$ cat config.mk
export PLATFORM = ihp-sg13g2
export DESIGN_NAME = hier_dispatch_node
export DESIGN_NICKNAME = d
export VERILOG_FILES = /design/src/rtl/hier_dispatch_pkg.sv /design/src/rtl/hier_rr_arbiter.sv /design/src/rtl/hier_dispatch_node.sv
export SDC_FILE = /design/constraint.sdc
export NUM_CORES = 1
export LEC_CHECK = 0
export BUFFER_PORTS_ARGS = -buffer_cell sg13g2_buf_2
export CAP_MARGIN = 20
export CORE_MARGIN = 22
export CORE_UTILIZATION = 58
export CTS_CLUSTER_DIAMETER = 100
export DETAILED_ROUTE_END_ITERATION = 7
export HOLD_SLACK_MARGIN = 0.08
export PLACE_DENSITY_LB_ADDON = 0.3
export SLEW_MARGIN = 20
export SYNTH_ARGS = -nofsm -noshare
export SYNTH_HDL_FRONTEND = slang
export SYNTH_HIERARCHICAL = 1
export SYNTH_SLANG_ARGS = --single-unit
$ cat constraint.sdc
create_clock -name clk -period 3.7 [get_ports clk]
set_input_delay 0.555 -clock clk [delete_from_list [all_inputs] [get_ports clk]]
set_output_delay 0.555 -clock clk [all_outputs]
set_load 0.02 [all_outputs]
$ cat src/rtl/hier_dispatch_pkg.sv
// hier_dispatch_pkg: shared state encoding and credit-width helper for the dispatch node
package hier_dispatch_pkg;
    typedef enum logic [0:0] {ST_IDLE = 1'b0, ST_HOLD = 1'b1} state_e;
    function automatic int cred_w(input int max_outst);
        return $clog2(max_outst + 1);
    endfunction
endpackage

$ cat src/rtl/hier_rr_arbiter.sv
// hier_rr_arbiter: combinational search for the first eligible channel at or after ptr
module hier_rr_arbiter #(
    parameter int NUM_CH = 5,
    parameter int PW = $clog2(NUM_CH)
) (
    input  logic [NUM_CH-1:0] eligible,
    input  logic [PW-1:0]     ptr,
    output logic [NUM_CH-1:0] grant_onehot,
    output logic [PW-1:0]     grant_idx,
    output logic              any
);
    logic [NUM_CH-1:0] rot;
    logic [PW:0]       sum;
    always_comb begin
        rot = NUM_CH'({eligible, eligible} >> ptr);
        any = |eligible;
        sum = '0;
        // descending scan so the lowest offset from ptr wins
        for (int k = NUM_CH - 1; k >= 0; k--)
            if (rot[k]) sum = {1'b0, ptr} + (PW+1)'(k);
        grant_idx = sum >= (PW+1)'(NUM_CH) ? PW'(sum - (PW+1)'(NUM_CH)) : PW'(sum);
        for (int i = 0; i < NUM_CH; i++) grant_onehot[i] = any && grant_idx == PW'(i);
    end
endmodule

$ cat src/rtl/hier_dispatch_node.sv
// hier_dispatch_node: credit-based round-robin job dispatcher to NUM_CH children
// Define HIER_DISPATCH_STATS_EN to add saturating per-child dispatch counters on ch_count.
module hier_dispatch_node
    import hier_dispatch_pkg::*;
#(
    parameter int NUM_CH    = 5,
    parameter int DATA_W    = 32,
    parameter int MAX_OUTST = 2,
    parameter int CNT_W     = 16
) (
    input  logic                    clk,
    input  logic                    rst,
    input  logic                    in_valid,
    output logic                    in_ready,
    input  logic [DATA_W-1:0]       in_data,
    output logic [NUM_CH-1:0]       ch_valid,
    input  logic [NUM_CH-1:0]       ch_ready,
    output logic [DATA_W-1:0]       ch_data,
    input  logic [NUM_CH-1:0]       ch_done,
    output logic                    idle,
    output logic                    err
`ifdef HIER_DISPATCH_STATS_EN
    ,
    output logic [NUM_CH*CNT_W-1:0] ch_count
`endif
);
    localparam int CW = cred_w(MAX_OUTST);
    localparam int PW = $clog2(NUM_CH);
    localparam logic [CW-1:0] FULL = CW'(MAX_OUTST);

    state_e            state_q, state_d;
    logic [DATA_W-1:0] hold_q, hold_d;
    logic [NUM_CH-1:0] vld_q, vld_d;
    logic [PW-1:0]     gnt_q, gnt_d, rr_q, rr_d;
    logic [CW-1:0]     cred_q [NUM_CH];
    logic [CW-1:0]     cred_d [NUM_CH];
    logic              err_q, err_d;
    logic [NUM_CH-1:0] elig, arb_oh;
    logic [PW-1:0]     arb_idx;
    logic              arb_any, arb_en, fire, full_all;

    hier_rr_arbiter #(.NUM_CH(NUM_CH)) u_arb (
        .eligible(elig),
        .ptr(rr_q),
        .grant_onehot(arb_oh),
        .grant_idx(arb_idx),
        .any(arb_any)
    );

    assign fire     = |(vld_q & ch_ready);
    // arbitrate in the accept cycle too, so ch_valid rises right after the parent transfer
    assign arb_en   = state_q == ST_IDLE ? in_valid : ~|vld_q;
    assign in_ready = state_q == ST_IDLE && !rst;
    assign idle     = in_ready && full_all;
    assign ch_valid = vld_q;
    assign ch_data  = hold_q;
    assign err      = err_q;

    always_comb begin
        full_all = 1'b1;
        for (int i = 0; i < NUM_CH; i++) begin
            elig[i]  = cred_q[i] != '0;
            full_all = full_all && cred_q[i] == FULL;
        end
    end

    always_comb begin
        state_d = state_q;
        hold_d  = hold_q;
        vld_d   = vld_q;
        gnt_d   = gnt_q;
        rr_d    = rr_q;
        err_d   = err_q;
        cred_d  = cred_q;
        if (state_q == ST_IDLE && in_valid) begin
            state_d = ST_HOLD;
            hold_d  = in_data;
        end
        if (arb_en && arb_any) begin
            vld_d = arb_oh;
            gnt_d = arb_idx;
        end
        if (fire) begin
            vld_d   = '0;
            state_d = ST_IDLE;
            rr_d    = gnt_q == PW'(NUM_CH - 1) ? '0 : gnt_q + 1'b1;
        end
        // a done on a full child is only an error when no dispatch offsets it
        for (int i = 0; i < NUM_CH; i++)
            if (ch_done[i] && !(fire && gnt_q == PW'(i)) && cred_q[i] == FULL) err_d = 1'b1;
            else cred_d[i] = cred_q[i] + CW'(ch_done[i]) - CW'(fire && gnt_q == PW'(i));
    end

    always_ff @(posedge clk or posedge rst) begin
        if (rst) begin
            state_q <= ST_IDLE;
            hold_q  <= '0;
            vld_q   <= '0;
            gnt_q   <= '0;
            rr_q    <= '0;
            err_q   <= 1'b0;
            for (int i = 0; i < NUM_CH; i++) cred_q[i] <= FULL;
        end else begin
            state_q <= state_d;
            hold_q  <= hold_d;
            vld_q   <= vld_d;
            gnt_q   <= gnt_d;
            rr_q    <= rr_d;
            err_q   <= err_d;
            cred_q  <= cred_d;
        end
    end

`ifdef HIER_DISPATCH_STATS_EN
    logic [CNT_W-1:0] cnt_q [NUM_CH];
    always_ff @(posedge clk or posedge rst) begin
        if (rst) begin
            for (int i = 0; i < NUM_CH; i++) cnt_q[i] <= '0;
        end else begin
            for (int i = 0; i < NUM_CH; i++)
                if (fire && gnt_q == PW'(i) && !(&cnt_q[i])) cnt_q[i] <= cnt_q[i] + 1'b1;
        end
    end
    always_comb begin
        ch_count = '0;
        for (int i = 0; i < NUM_CH; i++) ch_count[i*CNT_W +: CNT_W] = cnt_q[i];
    end
`else
    logic [CNT_W-1:0] unused_cnt;
    assign unused_cnt = '0;
`endif
endmodule
* Word-level counts from Yosys, hierarchy flattened
Index checks and enable logic that the tools add are counted.
Word-level totals: register bits 55
Cells by class: equal/unequal tests 13, shift operators 1, order comparisons 1, reductions and logical operators 48, multiplexer cells 17, $add $sub $neg 16, bitwise gates (word level) 2
Operators by type and width (count):
- logical AND 1 bit | 28
- 2-to-1 mux 4 bit | 5
- OR reduction 5 bit | 3
- nonzero test 2 bit | 7
- equality test 3 x 2 -> 1 bit (second input constant) | 4
- adder 2 x 1 -> 2 bit | 5
- equality test 2 bit (second input constant) | 5
- 2-to-1 mux 5 bit | 2
- right shift 10 x 3 -> 5 bit | 1
- subtractor 2 x 1 -> 2 bit | 5
- adder 3 x 2 -> 4 bit (second input constant) | 2
- 2-to-1 mux 1 bit | 8
- zero test 1 bit | 7
- equality test 3 x 1 -> 1 bit (second input constant) | 2
- equality test 3 bit (second input constant) | 2
- zero test 3 bit | 2
- 2-to-1 mux 3 bit | 2
- bitwise AND 5 bit | 1
- nonzero test 5 bit | 1
- adder 3 x 1 -> 4 bit (second input constant) | 1
- adder 3 x 3 -> 4 bit (second input constant) | 1
- >= comparator 4 x 3 -> 1 bit (second input constant) | 1
- adder 3 x 1 -> 3 bit (second input constant) | 1
- subtractor 3 bit (second input constant) | 1
- inverter 1 bit | 1

* Depth between registers and ports, before layout
Gate-level depths: netlist of the first run.
word-level depth 13, gate-level depth with buffers 14, depth with buffers taken out 11

* Cells and area by module
The synthesis of the first run kept the hierarchy.
By module, submodules not included:
- hier_dispatch_node | area each 4552.0 µm², seq. area each 2694.4 µm², cells each 208, instances 1
- hier_rr_arbiter | area each 1875.6 µm², seq. area each 0.0 µm², cells each 167, instances 1

* Worst setup path after synthesis of the first run
No wires, ideal clock.
kind flip-flop to flip-flop, start point register cred_q[0] in the netlist's numbering, end point register vld_q[4] (netlist: ch_valid[4]), setup time 0.117 ns, stages on the path, launching flop included 15, data required time 3.583 ns, clock period less this slack 1.693 ns, path buffers 3, arrival 1.576 ns, path slack 2.007 ns, path through dfrbpq_1 > inv_1 > nand2_1 > buf_2 > mux2_1 > a22oi_1 > and3_1 > a221oi_1 > nand3b_1 > buf_4 > a21oi_1 > mux2_1 > buf_1 > mux2_1 > and2_1
Between the ends: longest elaborated chain between the ends 13, elaborated cells between the ends (all ways) 17, classes of those cells add/sub: 1; order compare: 1; eq/ne: 1; shift: 1; mux: 8; reduce/logical: 5
RTL lines:
- start, declared | RTL line hier_dispatch_node.sv:35 | logic [CW-1:0] cred_q [NUM_CH];
- start signal, assigned | RTL line hier_dispatch_node.sv:110 | cred_q <= cred_d;
- nonzero test 2 bit (*) | RTL line hier_dispatch_node.sv:62 | elig[i] = cred_q[i] != '0;
- net elig[4] | RTL line hier_dispatch_node.sv:38 | logic [NUM_CH-1:0] elig, arb_oh;
- right shift 10 x 3 -> 5 bit (*) | RTL line hier_rr_arbiter.sv:15 | rot = NUM_CH'({eligible, eligible} >> ptr);
- 2-to-1 mux 4 bit (4 in series) | RTL line hier_rr_arbiter.sv:20 | if (rot[k]) sum = {1'b0, ptr} + (PW+1)'(k);
- 2-to-1 mux 4 bit (*) | RTL line hier_rr_arbiter.sv:20
- >= comparator 4 x 3 -> 1 bit / subtractor 3 bit (equally long branches) | RTL line hier_rr_arbiter.sv:21 | grant_idx = sum >= (PW+1)'(NUM_CH) ? PW'(sum - (PW+1)'(NUM_CH)) : PW'(sum);
- 2-to-1 mux 3 bit (*) | RTL line hier_rr_arbiter.sv:21
- net arb_idx[2] | RTL line hier_dispatch_node.sv:39 | logic [PW-1:0] arb_idx;
- equality test 3 bit (*) | RTL line hier_rr_arbiter.sv:22 | for (int i = 0; i < NUM_CH; i++) grant_onehot[i] = any && grant_idx == PW'(i);
- logical AND 1 bit (*) | RTL line hier_rr_arbiter.sv:22
- net arb_oh[4] | RTL line hier_dispatch_node.sv:38
- 2-to-1 mux 5 bit (*) | RTL line hier_dispatch_node.sv:79 | if (arb_en && arb_any) begin
- 2-to-1 mux 5 bit (*) | RTL line hier_dispatch_node.sv:83 | if (fire) begin
- end signal, assigned | RTL line hier_dispatch_node.sv:106 | vld_q <= vld_d;
- end, declared | RTL line hier_dispatch_node.sv:33 | logic [NUM_CH-1:0] vld_q, vld_d;
The timed path passes the listed nets; every way through them passes the cells marked *. The select of a mux whose other input is x is not followed. A chain may end at the register's enable or synchronous reset.

* Worst setup path after layout of the first run
start point register cred_q[2] in the netlist's numbering, end point register vld_q[1] (netlist: ch_valid[1])
Between the ends: longest elaborated chain between the ends 13, elaborated cells between the ends (all ways) 17, classes of those cells add/sub: 1; order compare: 1; eq/ne: 1; shift: 1; mux: 8; reduce/logical: 5
RTL lines (RTL line):
- nonzero test 2 bit (*) | hier_dispatch_node.sv:62
- net elig[3] | hier_dispatch_node.sv:38
- right shift 10 x 3 -> 5 bit | hier_rr_arbiter.sv:15
- 2-to-1 mux 4 bit (5 in series) | hier_rr_arbiter.sv:20
- >= comparator 4 x 3 -> 1 bit / subtractor 3 bit (equally long branches) | hier_rr_arbiter.sv:21
- 2-to-1 mux 3 bit | hier_rr_arbiter.sv:21
- equality test 3 x 1 -> 1 bit | hier_rr_arbiter.sv:22
- logical AND 1 bit (*) | hier_rr_arbiter.sv:22
- net arb_oh[1] | hier_dispatch_node.sv:38
- 2-to-1 mux 5 bit (*) | hier_dispatch_node.sv:79
- 2-to-1 mux 5 bit (*) | hier_dispatch_node.sv:83
Marks and branches as above.

==> impl_results.md, run 1 <==
* Total gr overflow at 0
* Lkg Pwr at 262 nW
* Xor/xnor share of the synthesized area at 2.26%
* Synth top area cells: dfrbpq_1, mux2_1, a22oi_1
* Area Growth Syn to Fin at 12.2%
* CTS Buf Count at 9
* Root buffer cell: buf_4
* Type of element launching the critical path: flop
* Fin crit share at 58.2%
* CP Max Fanout at 8
* Worst endpoint required time at 3.81 ns
* Core Footprint at 0.0107 sq mm
* Total power at 3.21 mW
* Post-synthesis compound-gate area fraction at 11.5%
* Global routing's busiest layer: Metal2
* Status: finished clean
* DR pass1 iterations at 4
* Mapped Area at 0.00643 sq mm
* Worst Reg-to-Reg Cells at 13
* Setup TNS at 0 ns
* CP Class: flop to flop
* Max VDD drop at 6.11 mV
* Final layout net count at 524
* Tapcells at 0
* Final WL at 13400 um
* Commonest non-fill, non-tap cell in the layout: buf_2
* Clock Sinks at 55
* Syn nets at 420
* Syn Inst Count at 375
* Initial antenna violation count at 0
* Simple-Gate Fraction of Synth Area at 21.3%
* Max-fanout violation count at 0
* Fin. max-slew vios at 0
* Seq cells post-synth at 55
* Chip height at 149 um
* Initial Utilization at 59.9%
* Max-cap violations at 0
* Crit path launch: cred_q[2]$_DFFE_PP0N_
* Post-synthesis mux area share at 16.1%
* Yosys Warn Count at 4
* Row count at 27
* Final Hold Viols at 0
* Post-synth top flop: dfrbpq_1
* Multi-input logic area at 0.00329 sq mm
* Commonest cells after routing, fill and taps aside: buf_2, mux2_1, dfrbpq_1
* Initial DRC Count at 233
* DRT antenna net count at 0
* DRC violations left at 0
* Die area at 0.0223 sq mm
* Largest net degree at the start of global routing at 9
* Power density over the cells at 445 mW/mm^2
* Actual slew at the worst max-slew pin at 0.288 ns
* Worst-Skew Late Latency at 0.23 ns
* Post CTS Setup Buffer Count at 0
* ANT cells at 0
* H-tree depth at 3
* WP data arrival at 2.27 ns
* R2R Path End: ch_valid[1]$_DFFE_PP0P_
* Post-DP HPWL at 11000 um
* Min Tclk post-route at 2.15 ns
* Worst setup path endpoint: ch_valid[1]$_DFFE_PP0P_
* Seq. cell area at 0.00269 sq mm
* First-pass GRT wire length at 20400 um
* Vias at 3131
* Vias in the first global route at 3006
* Slew HR at 88.5%
* Fmax at 0.464 GHz
* Syn_area_per_cell at 17.1 sq um
* Via density at 6.55
* GRT Overall Usage at 8.07%
* Count of filler cells inserted in the layout at 534
* Metal4 Track Usage GR at 0%
* Worst Skew at 0.00772 ns
* Cts hold-fix bufs at 0
* DIE WIDTH at 149 um
* Ports at 85
* RePlAce Congestion at 0.560
* R2r setup slk at 1.55 ns
* Seq/Total Area, Yosys at 41.9%
* CTS tree: done
* WHS at 0.307 ns
* Count of different cell masters after synthesis at 35
* PostCTS Resize Cnt at 0
* Hold crit path type: flop to flop
* Metal2 Use GR at 22.3%
* Metal3 usage at 11.4%
* Largest family of logic cells by synthesized area: simple AND/OR/NAND/NOR gates
* Share of cells above drive strength 1 at 20.7%
* Post-synth top area share at 41.9%
* Final setup fails at 0
* CP Capture Type: flop
* Avg WL per Cell at 28.0 um
* RSZ-0062 raised after global routing: no
* Synth area leader: dfrbpq_1
* I/O Buffers at 84
* Max Root-Sink Buffers at 2
* CTS clk-pin slew, worst paths at 0.05 ns
* RR Startpoint: cred_q[2]$_DFFE_PP0N_
[how the worst min path moves through the flow]
stage                          start                     to  slack, ns  cells after the start
5_1_grt        cred_q[5]$_DFFE_PP1N_  cred_q[5]$_DFFE_PP1N_       0.32                      1
6_report       cred_q[5]$_DFFE_PP1N_  cred_q[5]$_DFFE_PP1N_       0.31                      1
3_3_place_gp   cred_q[5]$_DFFE_PP1N_  cred_q[5]$_DFFE_PP1N_       0.29                      1
4_1_cts        cred_q[5]$_DFFE_PP1N_  cred_q[5]$_DFFE_PP1N_       0.31                      1
2_1_floorplan  cred_q[5]$_DFFE_PP1N_  cred_q[5]$_DFFE_PP1N_       0.27                      1
3_5_place_dp   cred_q[5]$_DFFE_PP1N_  cred_q[5]$_DFFE_PP1N_       0.29                      1
[metrics by stage]
stage	worst slack [ns]	util [%]	instances	cell area, sq um
final	1.55	67.2	478	7210
after global routing	1.45	67.2	478	7210
after CTS	1.60	67.2	478	7210
after detailed placement	1.62	65.9	468	7070
after global placement	1.70	65.9	468	7070
after floorplan	1.97	-	375	6430
[metal layers]
metal | routed length [um] | up-vias
Metal1 | - | 1592
Metal2 | 7340 | 1465
Metal3 | 5690 | 74
Metal4 | 367 | 0
Metal5 | 0 | -
[synth_stat cells, drive strengths merged, types with 5 or more instances]
master  number
nor4         8
inv         18
a22oi       21
and4         5
mux2        55
nor2b       12
or2          5
a21o         6
nor3         8
a21oi       19
and2        18
nand3b       6
nand2       22
and3         7
a221oi       7
nand2b      17
dfrbpq      55
nand3        8
xnor2        9
buf         23
o21ai       17
nor2        19
[registers in the layout (all words and copies together) (netlist names)]
register  flops
rr_q          3
cred_q       10
ch_data      32
ch_valid      5
state_q       1
err           1
gnt_q         3
[layout make-up]
cell class / count / share of cell area [%]
Clock inverter: 1 / 0.0755
Clock buffer: 9 / 1.81
Timing Repair Buffer: 116 / 13.8
Sequential cell: 55 / 37.4
Multi-Input combinational cell: 279 / 45.6
Inverter: 18 / 1.36
[cell families after synthesis]
kind of cell / after synthesis
xor gates and xnor gates: 10
muxes: 56
DFF: 55
AOI/OAI and AO/OA: 70
buffers and inverters: 41
and+or+nand+nor: 143
[critical path, cell delays in order (launching register included)]
cell and delay [ns]:
dfrbpq_1 0.23, inv_1 0.07, nand2_1 0.21, buf_1 0.19, mux2_1 0.18, a22oi_1 0.15, and3_1 0.16, a221oi_1 0.08
nand3b_1 0.13, buf_1 0.15, nor2_1 0.14, mux2_1 0.14, mux2_1 0.10, and2_1 0.09
[power breakdown]
part | internal [mW] | switching, mW
logic | 0.779 | 0.869
clock network | 0.0905 | 0.119
registers | 1.20 | 0.150
No activity file was read; power rests on OpenSTA's default activity.
==> run 2, diff against run 1 <==
- ABC_AREA: not set -> 1
- CORE_UTILIZATION: 58 -> 55
- clock period: 3.7 -> 2 ns (I/O delays scaled with it)
==> run 2 against run 1 <==
Net effect: utilization decreased by 1.8 points; final area is 4.0% lower; flip-flop and latch count unchanged; via count down 7.7%; worst setup slack got worse by 1.4 ns; sequential share of layout area grew 1.6 points; critical endpoint is now ch_valid[0]$_DFFE_PP0P_; highest routed layer unchanged.
==> impl_results.md, run 2 <==
* Syn nets at 427 (+1.7%)
* Slew HR at 89.4% (+0.91 points)
* CTS tree: done
* Cell family with most CP delay: simple AND/OR/NAND/NOR gates
* Post-DP HPWL at 9970 um (-9.0%)
* Vias at 2891 (-7.7%)
* Max-fanout violation count at 0 (unchanged)
* Most common cell in the netlist: nand2_1
* Commonest cells after routing, fill and taps aside: buf_2, nand2_1, dfrbpq_1
* Share of cells above drive strength 1 at 35.2% (+15 points)
* Syn Inst Count at 382 (+1.9%)
* Fin crit share at 94.3% (+36 points)
* Seq/Total Area, Yosys at 45.2% (+3.3 points)
* Count of filler cells inserted in the layout at 532 (-0.37%)
* Fmax at 0.530 GHz (+14%)
* Avg WL per Cell at 24.5 um (-13%)
* Wire length on Metal4 at 336 um (-8.4%)
* Total gr overflow at 0 (unchanged)
* Commonest non-fill, non-tap cell in the layout: buf_2
* R2r setup slk at 0.11 ns (-1.43 ns)
* CP Max Fanout at 5 (-3)
* Cell mode on critical path: nand3_1
* Hold Crit Start: in_data[10]
* Min Tclk post-route at 1.89 ns (-0.266 ns)
* Final Hold Viols at 0 (unchanged)
* CTS Buf Count at 9 (unchanged)
* Routed length on Metal2 at 6670 um (-9.1%)
* CTS clk-pin slew, worst paths at 0.05 ns (about the same)
* Metal3 WL post-DR at 5030 um (-12%)
* DRC violations left at 0 (unchanged)
* Max-cap violations at 0 (unchanged)
* Core Footprint at 0.0106 sq mm (-1.4%)
* Root buffer cell: buf_4
* Crit-path slowest cell: dfrbpq_1
* Max Root-Sink Buffers at 2 (unchanged)
* Chip height at 148 um (-0.78%)
* Type of element launching the critical path: flop
* Post-synth top area share at 45.2% (+3.3 points)
* Count of different cell masters after synthesis at 30 (-14%)
* Clock Sinks at 55 (unchanged)
* Synth area leader: dfrbpq_1
* CP max stage delay at 0.22 ns (about the same)
* Largest net degree at the start of global routing at 9 (unchanged)
* ANT cells at 0 (unchanged)
* CP Capture Type: flop
* Initial Utilization at 56.3% (-3.6 points)
* Setup TNS at 0 ns (unchanged)
* Synth cell count leaders: nand2_1, dfrbpq_1, nand2_2
* Worst endpoint required time at 2.11 ns (-1.70 ns)
* Area Growth Syn to Fin at 16.1%
* Crit path launch: cred_q[0]$_DFFE_PP0N_
* Row count at 27 (unchanged)
* DIE WIDTH at 148 um (-0.78%)
* Tapcells at 0 (unchanged)
* Worst Skew at 0.00517 ns (-0.00255 ns)
* H-tree depth at 3 (unchanged)
* I/O Buffers at 84 (unchanged)
* Post-synth top flop: dfrbpq_1
* Yosys Warn Count at 4 (unchanged)
* DRT antenna net count at 0 (unchanged)
* Synth top area cells: dfrbpq_1, mux2_1, nand2_1
* Placed instance area at 0.00673 sq mm (-4.9%)
* DR pass1 iterations at 4 (unchanged)
* Final WL at 12000 um (-10%)
* Critical-path cell list: nand2b_2, nand2_2, nand3_1, nand3_1, nand3_1, buf_1, nor2_1, nor2_1, nor2b_1, a21oi_1, nor2_2, nand2_2, nor2b_2, nor2b_2, nand2_1, nor2_2, nand2_1, o21ai_1
* Worst-Skew Late Latency at 0.24 ns (about the same)
* RR Startpoint: cred_q[0]$_DFFE_PP0N_
* Via density at 5.89 (-10%)
* Mapped Area at 0.00596 sq mm (-7.3%)
* Syn_area_per_cell at 15.6 sq um (-9.0%)
* Final layout net count at 537 (+2.5%)
* Initial antenna violation count at 0 (unchanged)
* Actual slew at the worst max-slew pin at 0.265 ns (-0.0227 ns)
* Die area at 0.0219 sq mm (-1.6%)
* First-pass GRT wire length at 18900 um (-7.3%)
* Seq. cell area at 0.00270 sq mm (+0.13%)
* Max FFs per register at 32 (unchanged)
* Vias in the first global route at 2994 (-0.40%)
* RePlAce Congestion at 0.551 (-1.5%)
* WP data arrival at 1.99 ns (-0.28 ns)
* Hold crit path type: input pin to flop
* Fin. max-slew vios at 0 (unchanged)
* Final instance area at 0.00692 sq mm (-4.0%)
* Buf/Inv on CP at 1 (-2)
* Initial DRC Count at 153 (-34%)
* Ports at 85 (unchanged)
* Seq cells post-synth at 55 (unchanged)
* CP Class: flop to flop
* Final setup fails at 0 (unchanged)
* GRT Overall Usage at 7.54% (-0.54 points)
* Status: finished clean
* Multi-input logic area at 0.00291 sq mm (-11%)
run 2: cell count changes in the layout (fill, tap and decap cells not counted), sizes merged, moves of 14 or more:
cell    change
nand2b     -14
inv        +19
nand2      +93
mux2       -21
a22oi      -20
and2       -18
nand3      +17
nor2       +21
run 2: cell type report:
type | instances | area share [%]
multi-input combinational | 282 | 42.0
clock buffer | 9 | 1.89
clock inverter | 1 | 0.0786
sequential | 55 | 39.0
inverter | 37 | 3.51
timing repair buffer | 107 | 13.5
run 2: stage by stage:
step,hold WS [ns],setup WS [ns],cells,util [%]
after global routing,0.226,-0.0209,491,65.4
after floorplan,0.287,0.459,382,-
final,0.254,0.113,491,65.4
after CTS,0.244,0.0516,487,64.8
after detailed placement,0.309,0.123,477,63.6
after global placement,0.305,0.198,477,63.6
run 2: worst paths after layout:
check                                          end  depth (start not counted)
min reg2reg                 ch_data[0]$_DFFE_PP0P_                          1
min                        ch_data[10]$_DFFE_PP0P_                          2
max reg2reg                ch_valid[0]$_DFFE_PP0P_                         18
min in group asynchronous  ch_data[27]$_DFFE_PP0P_                          2
max in group asynchronous    cred_q[1]$_DFFE_PP1N_                          4
max                        ch_valid[0]$_DFFE_PP0P_                         18
run 2: cell families after synthesis:
| family | Yosys count | synth area share, % |
|---|---|---|
| muxes | 34 | 10.4 |
| AOI/OAI and AO/OA | 35 | 6.39 |
| buffers and inverters | 45 | 6.33 |
| DFF | 55 | 45.2 |
| and+or+nand+nor | 209 | 30.7 |
| xor gates and xnor gates | 4 | 0.974 |
run 2: per-layer routing:
layer / global-route usage (%) / part of all wire (%) / up-vias
Metal5: 0 / 0 / -
Metal4: 0.128 / 2.8 / 0
Metal3: 11.3 / 42 / 89
Metal2: 19.8 / 55 / 1304
Metal1: - / - / 1498
run 2: repair_timing:
item,in CTS,in global routing
hold buffers,0,0
gates resized for setup,0,10
setup endpoints to repair,0,5
setup buffers,0,4
run 2: worst register-to-register path, stage delays in order, from the launching register on:
cell	delay, ns
dfrbpq_1	0.22
nand2b_2	0.17
nand2_2	0.07
nand3_1	0.12
nand3_1	0.07
nand3_1	0.18
buf_1	0.13
nor2_1	0.11
nor2_1	0.06
nor2b_1	0.06
a21oi_1	0.05
nor2_2	0.07
nand2_2	0.08
nor2b_2	0.11
nor2b_2	0.05
nand2_1	0.06
nor2_2	0.05
nand2_1	0.06
o21ai_1	0.04
Power of run 2 is not shown: default switching activity piles up to over one toggle a cycle in this logic, so the estimate is an artifact.
==> run 3, diff against run 2 <==
- REMOVE_ABC_BUFFERS: not set -> 1
==> run 3 against run 2 <==
Net effect: flip-flop and latch count unchanged; critical endpoint is now ch_valid[1]$_DFFE_PP0P_; critical path type unchanged; via count decreased by 5.0%; die area unchanged; fmax increased by 4.6%; cell count decreased by 0.61%.
==> impl_results.md, run 3 (synthesis results as in run 2) <==
* CP Capture Type: flop
* Max-cap violations at 0 (unchanged)
* CP Max Fanout at 5 (unchanged)
* Worst endpoint required time at 2.11 ns (about the same)
* Final Non-Filler Cells at 488 (-0.61%)
* Core Footprint at 0.0106 sq mm (unchanged)
* I/O Buffers at 84 (unchanged)
* Post-DP HPWL at 9390 um (-5.8%)
* Final Hold Viols at 0 (unchanged)
* Via density at 5.63 (-4.4%)
* Reg power frac at 43.3%
* Min Tclk post-route at 1.80 ns (-0.0836 ns)
* Avg WL per Cell at 22.9 um (-6.3%)
* Switch share at 38.0%
* H-tree depth at 3 (unchanged)
* Lkg Pwr at 268 nW
* Hold crit path type: input pin to flop
* CP Class: flop to flop
* Share of cells above drive strength 1 at 34.6% (-0.60 points)
* Row count at 27 (unchanged)
* First-pass GRT wire length at 18000 um (-4.5%)
* Initial antenna violation count at 0 (unchanged)
* Slew HR at 91.0% (+1.5 points)
* Fin crit share at 90.2% (-4.2 points)
* Fmax at 0.555 GHz (+4.6%)
* Root buffer cell: buf_4
* DIE WIDTH at 148 um (unchanged)
* Fin. max-slew vios at 0 (unchanged)
* Initial DRC Count at 101 (-34%)
* Largest net degree at the start of global routing at 9 (unchanged)
* Area Growth Syn to Fin at 15.4%
* Final WL at 11200 um (-6.9%)
* Final setup fails at 0 (unchanged)
* Initial Utilization at 56.3% (unchanged)
* Power density over the cells at 824 mW/mm^2
* Max Root-Sink Buffers at 2 (unchanged)
* Total gr overflow at 0 (unchanged)
* RePlAce Congestion at 0.568 (+3.2%)
* Ports at 85 (unchanged)
* Tapcells at 0 (unchanged)
* Clock power share at 6.9%
* CTS tree: done
* Final instance area at 0.00688 sq mm (-0.60%)
* WHS Path Cells at 2 (unchanged)
* DRC violations left at 0 (unchanged)
* Chip height at 148 um (unchanged)
* Worst Skew at 0.00502 ns (-0.000156 ns)
* Clock Sinks at 55 (unchanged)
* Status: finished clean
* Final layout net count at 534 (-0.56%)
* Max VDD drop at 11.3 mV
* CTS clk-pin slew, worst paths at 0.05 ns (about the same)
* GRT Overall Usage at 7.19% (-0.35 points)
* Logic gate share of total power at 49.8%
* Max FFs per register at 32 (unchanged)
* CTS Buf Count at 9 (unchanged)
* DR pass1 iterations at 4 (unchanged)
* Vias at 2747 (-5.0%)
* Actual slew at the worst max-slew pin at 0.226 ns (-0.0386 ns)
* RSZ-0062 raised after global routing: no
* Commonest non-fill, non-tap cell in the layout: buf_2
* Psw at 2.15 mW
* Worst Reg-to-Reg Cells at 20 (+2)
* Setup TNS at 0 ns (unchanged)
* Commonest cells after routing, fill and taps aside: buf_2, nand2_1, dfrbpq_1
* Placed instance area at 0.00673 sq mm (about the same)
* Internal Power at 3.52 mW
* Die area at 0.0219 sq mm (unchanged)
* ANT cells at 0 (unchanged)
* Dpl cells at 477 (unchanged)
* Max-fanout violation count at 0 (unchanged)
* Worst-Skew Late Latency at 0.23 ns (about the same)
* Type of element launching the critical path: flop
* Vias in the first global route at 2860 (-4.5%)
* DRT antenna net count at 0 (unchanged)
* WP data arrival at 1.91 ns (-0.08 ns)
## run 3: cell count changes in the layout (fill, tap and decap cells not counted), sizes merged
cell  previous run  this run
buf            116       113
## run 3: per-stage QoR
step                total power [mW]  util [%]  setup WS, ns  hold WS (ns)
global placement                5.21      63.6         0.195         0.304
finish                          5.67      65.0         0.197         0.252
detailed placement              5.28      63.6         0.172         0.310
floorplan                       4.52         -         0.435         0.287
global route                    6.08      65.0       0.00965         0.226
CTS                             5.68      64.9         0.160         0.242
## run 3: final timing paths
| check | slack, ns | end | from |
|---|---|---|---|
| max | 0.20 | ch_valid[1]$_DFFE_PP0P_ | cred_q[2]$_DFFE_PP0N_ |
| min | 0.25 | ch_data[25]$_DFFE_PP0P_ | in_data[25] |
| max reg2reg | 0.20 | ch_valid[1]$_DFFE_PP0P_ | cred_q[2]$_DFFE_PP0N_ |
| min reg2reg | 0.32 | ch_data[8]$_DFFE_PP0P_ | ch_data[8]$_DFFE_PP0P_ |
| max in group asynchronous | 1.11 | ch_data[21]$_DFFE_PP0P_ | rst |
| min in group asynchronous | 0.35 | ch_data[4]$_DFFE_PP0P_ | rst |
## run 3: timing repair
action / 4_1_cts / 5_1_grt
endpoints found under the setup margin: 0 / 4
resized for setup: 0 / 4
hold buffers: 0 / 0
hold endpoints to repair: 0 / 0
setup buffers: 0 / 1
## run 3: cell type report
| class | count | area [sq um] |
|---|---|---|
| Fill cell | 561 | 3700 |
| Multi-Input combinational cell | 282 | 2900 |
| Sequential cell | 55 | 2700 |
| Timing Repair Buffer | 104 | 909 |
| Inverter | 37 | 241 |
| Clock buffer | 9 | 131 |
| Clock inverter | 1 | 5.44 |
## run 3: worst max-delay path, cell delays in order (launching register included)
cell	delay (ns)
dfrbpq_1	0.21
inv_1	0.07
nand2_1	0.12
nand2_2	0.07
nand3_1	0.10
nand3_1	0.08
nand3_1	0.17
buf_1	0.11
nor3_1	0.08
nor2_1	0.05
nand2_1	0.05
nand2_1	0.05
nand2_1	0.05
nand2_2	0.06
nand2_2	0.05
nand2_2	0.05
nand2_2	0.05
nand2_2	0.08
nor2_1	0.06
nand2_1	0.06
o21ai_1	0.04
## run 3: routing by layer
metal	track usage (%)	wire length, um
Metal5	0	0
Metal4	0	98
Metal3	10.2	4400
Metal2	19.8	6690
## run 3: power by group through the flow
| stage | clock, mW | sequential (mW) | combinational (mW) |
|---|---|---|---|
| after CTS | 0.403 | 2.46 | 2.82 |
| after global routing | 0.441 | 2.51 | 3.13 |
| after detailed placement | 0 | 2.47 | 2.80 |
| after floorplan | 0 | 2.63 | 1.89 |
| after global placement | 0 | 2.46 | 2.75 |
| final | 0.393 | 2.46 | 2.82 |
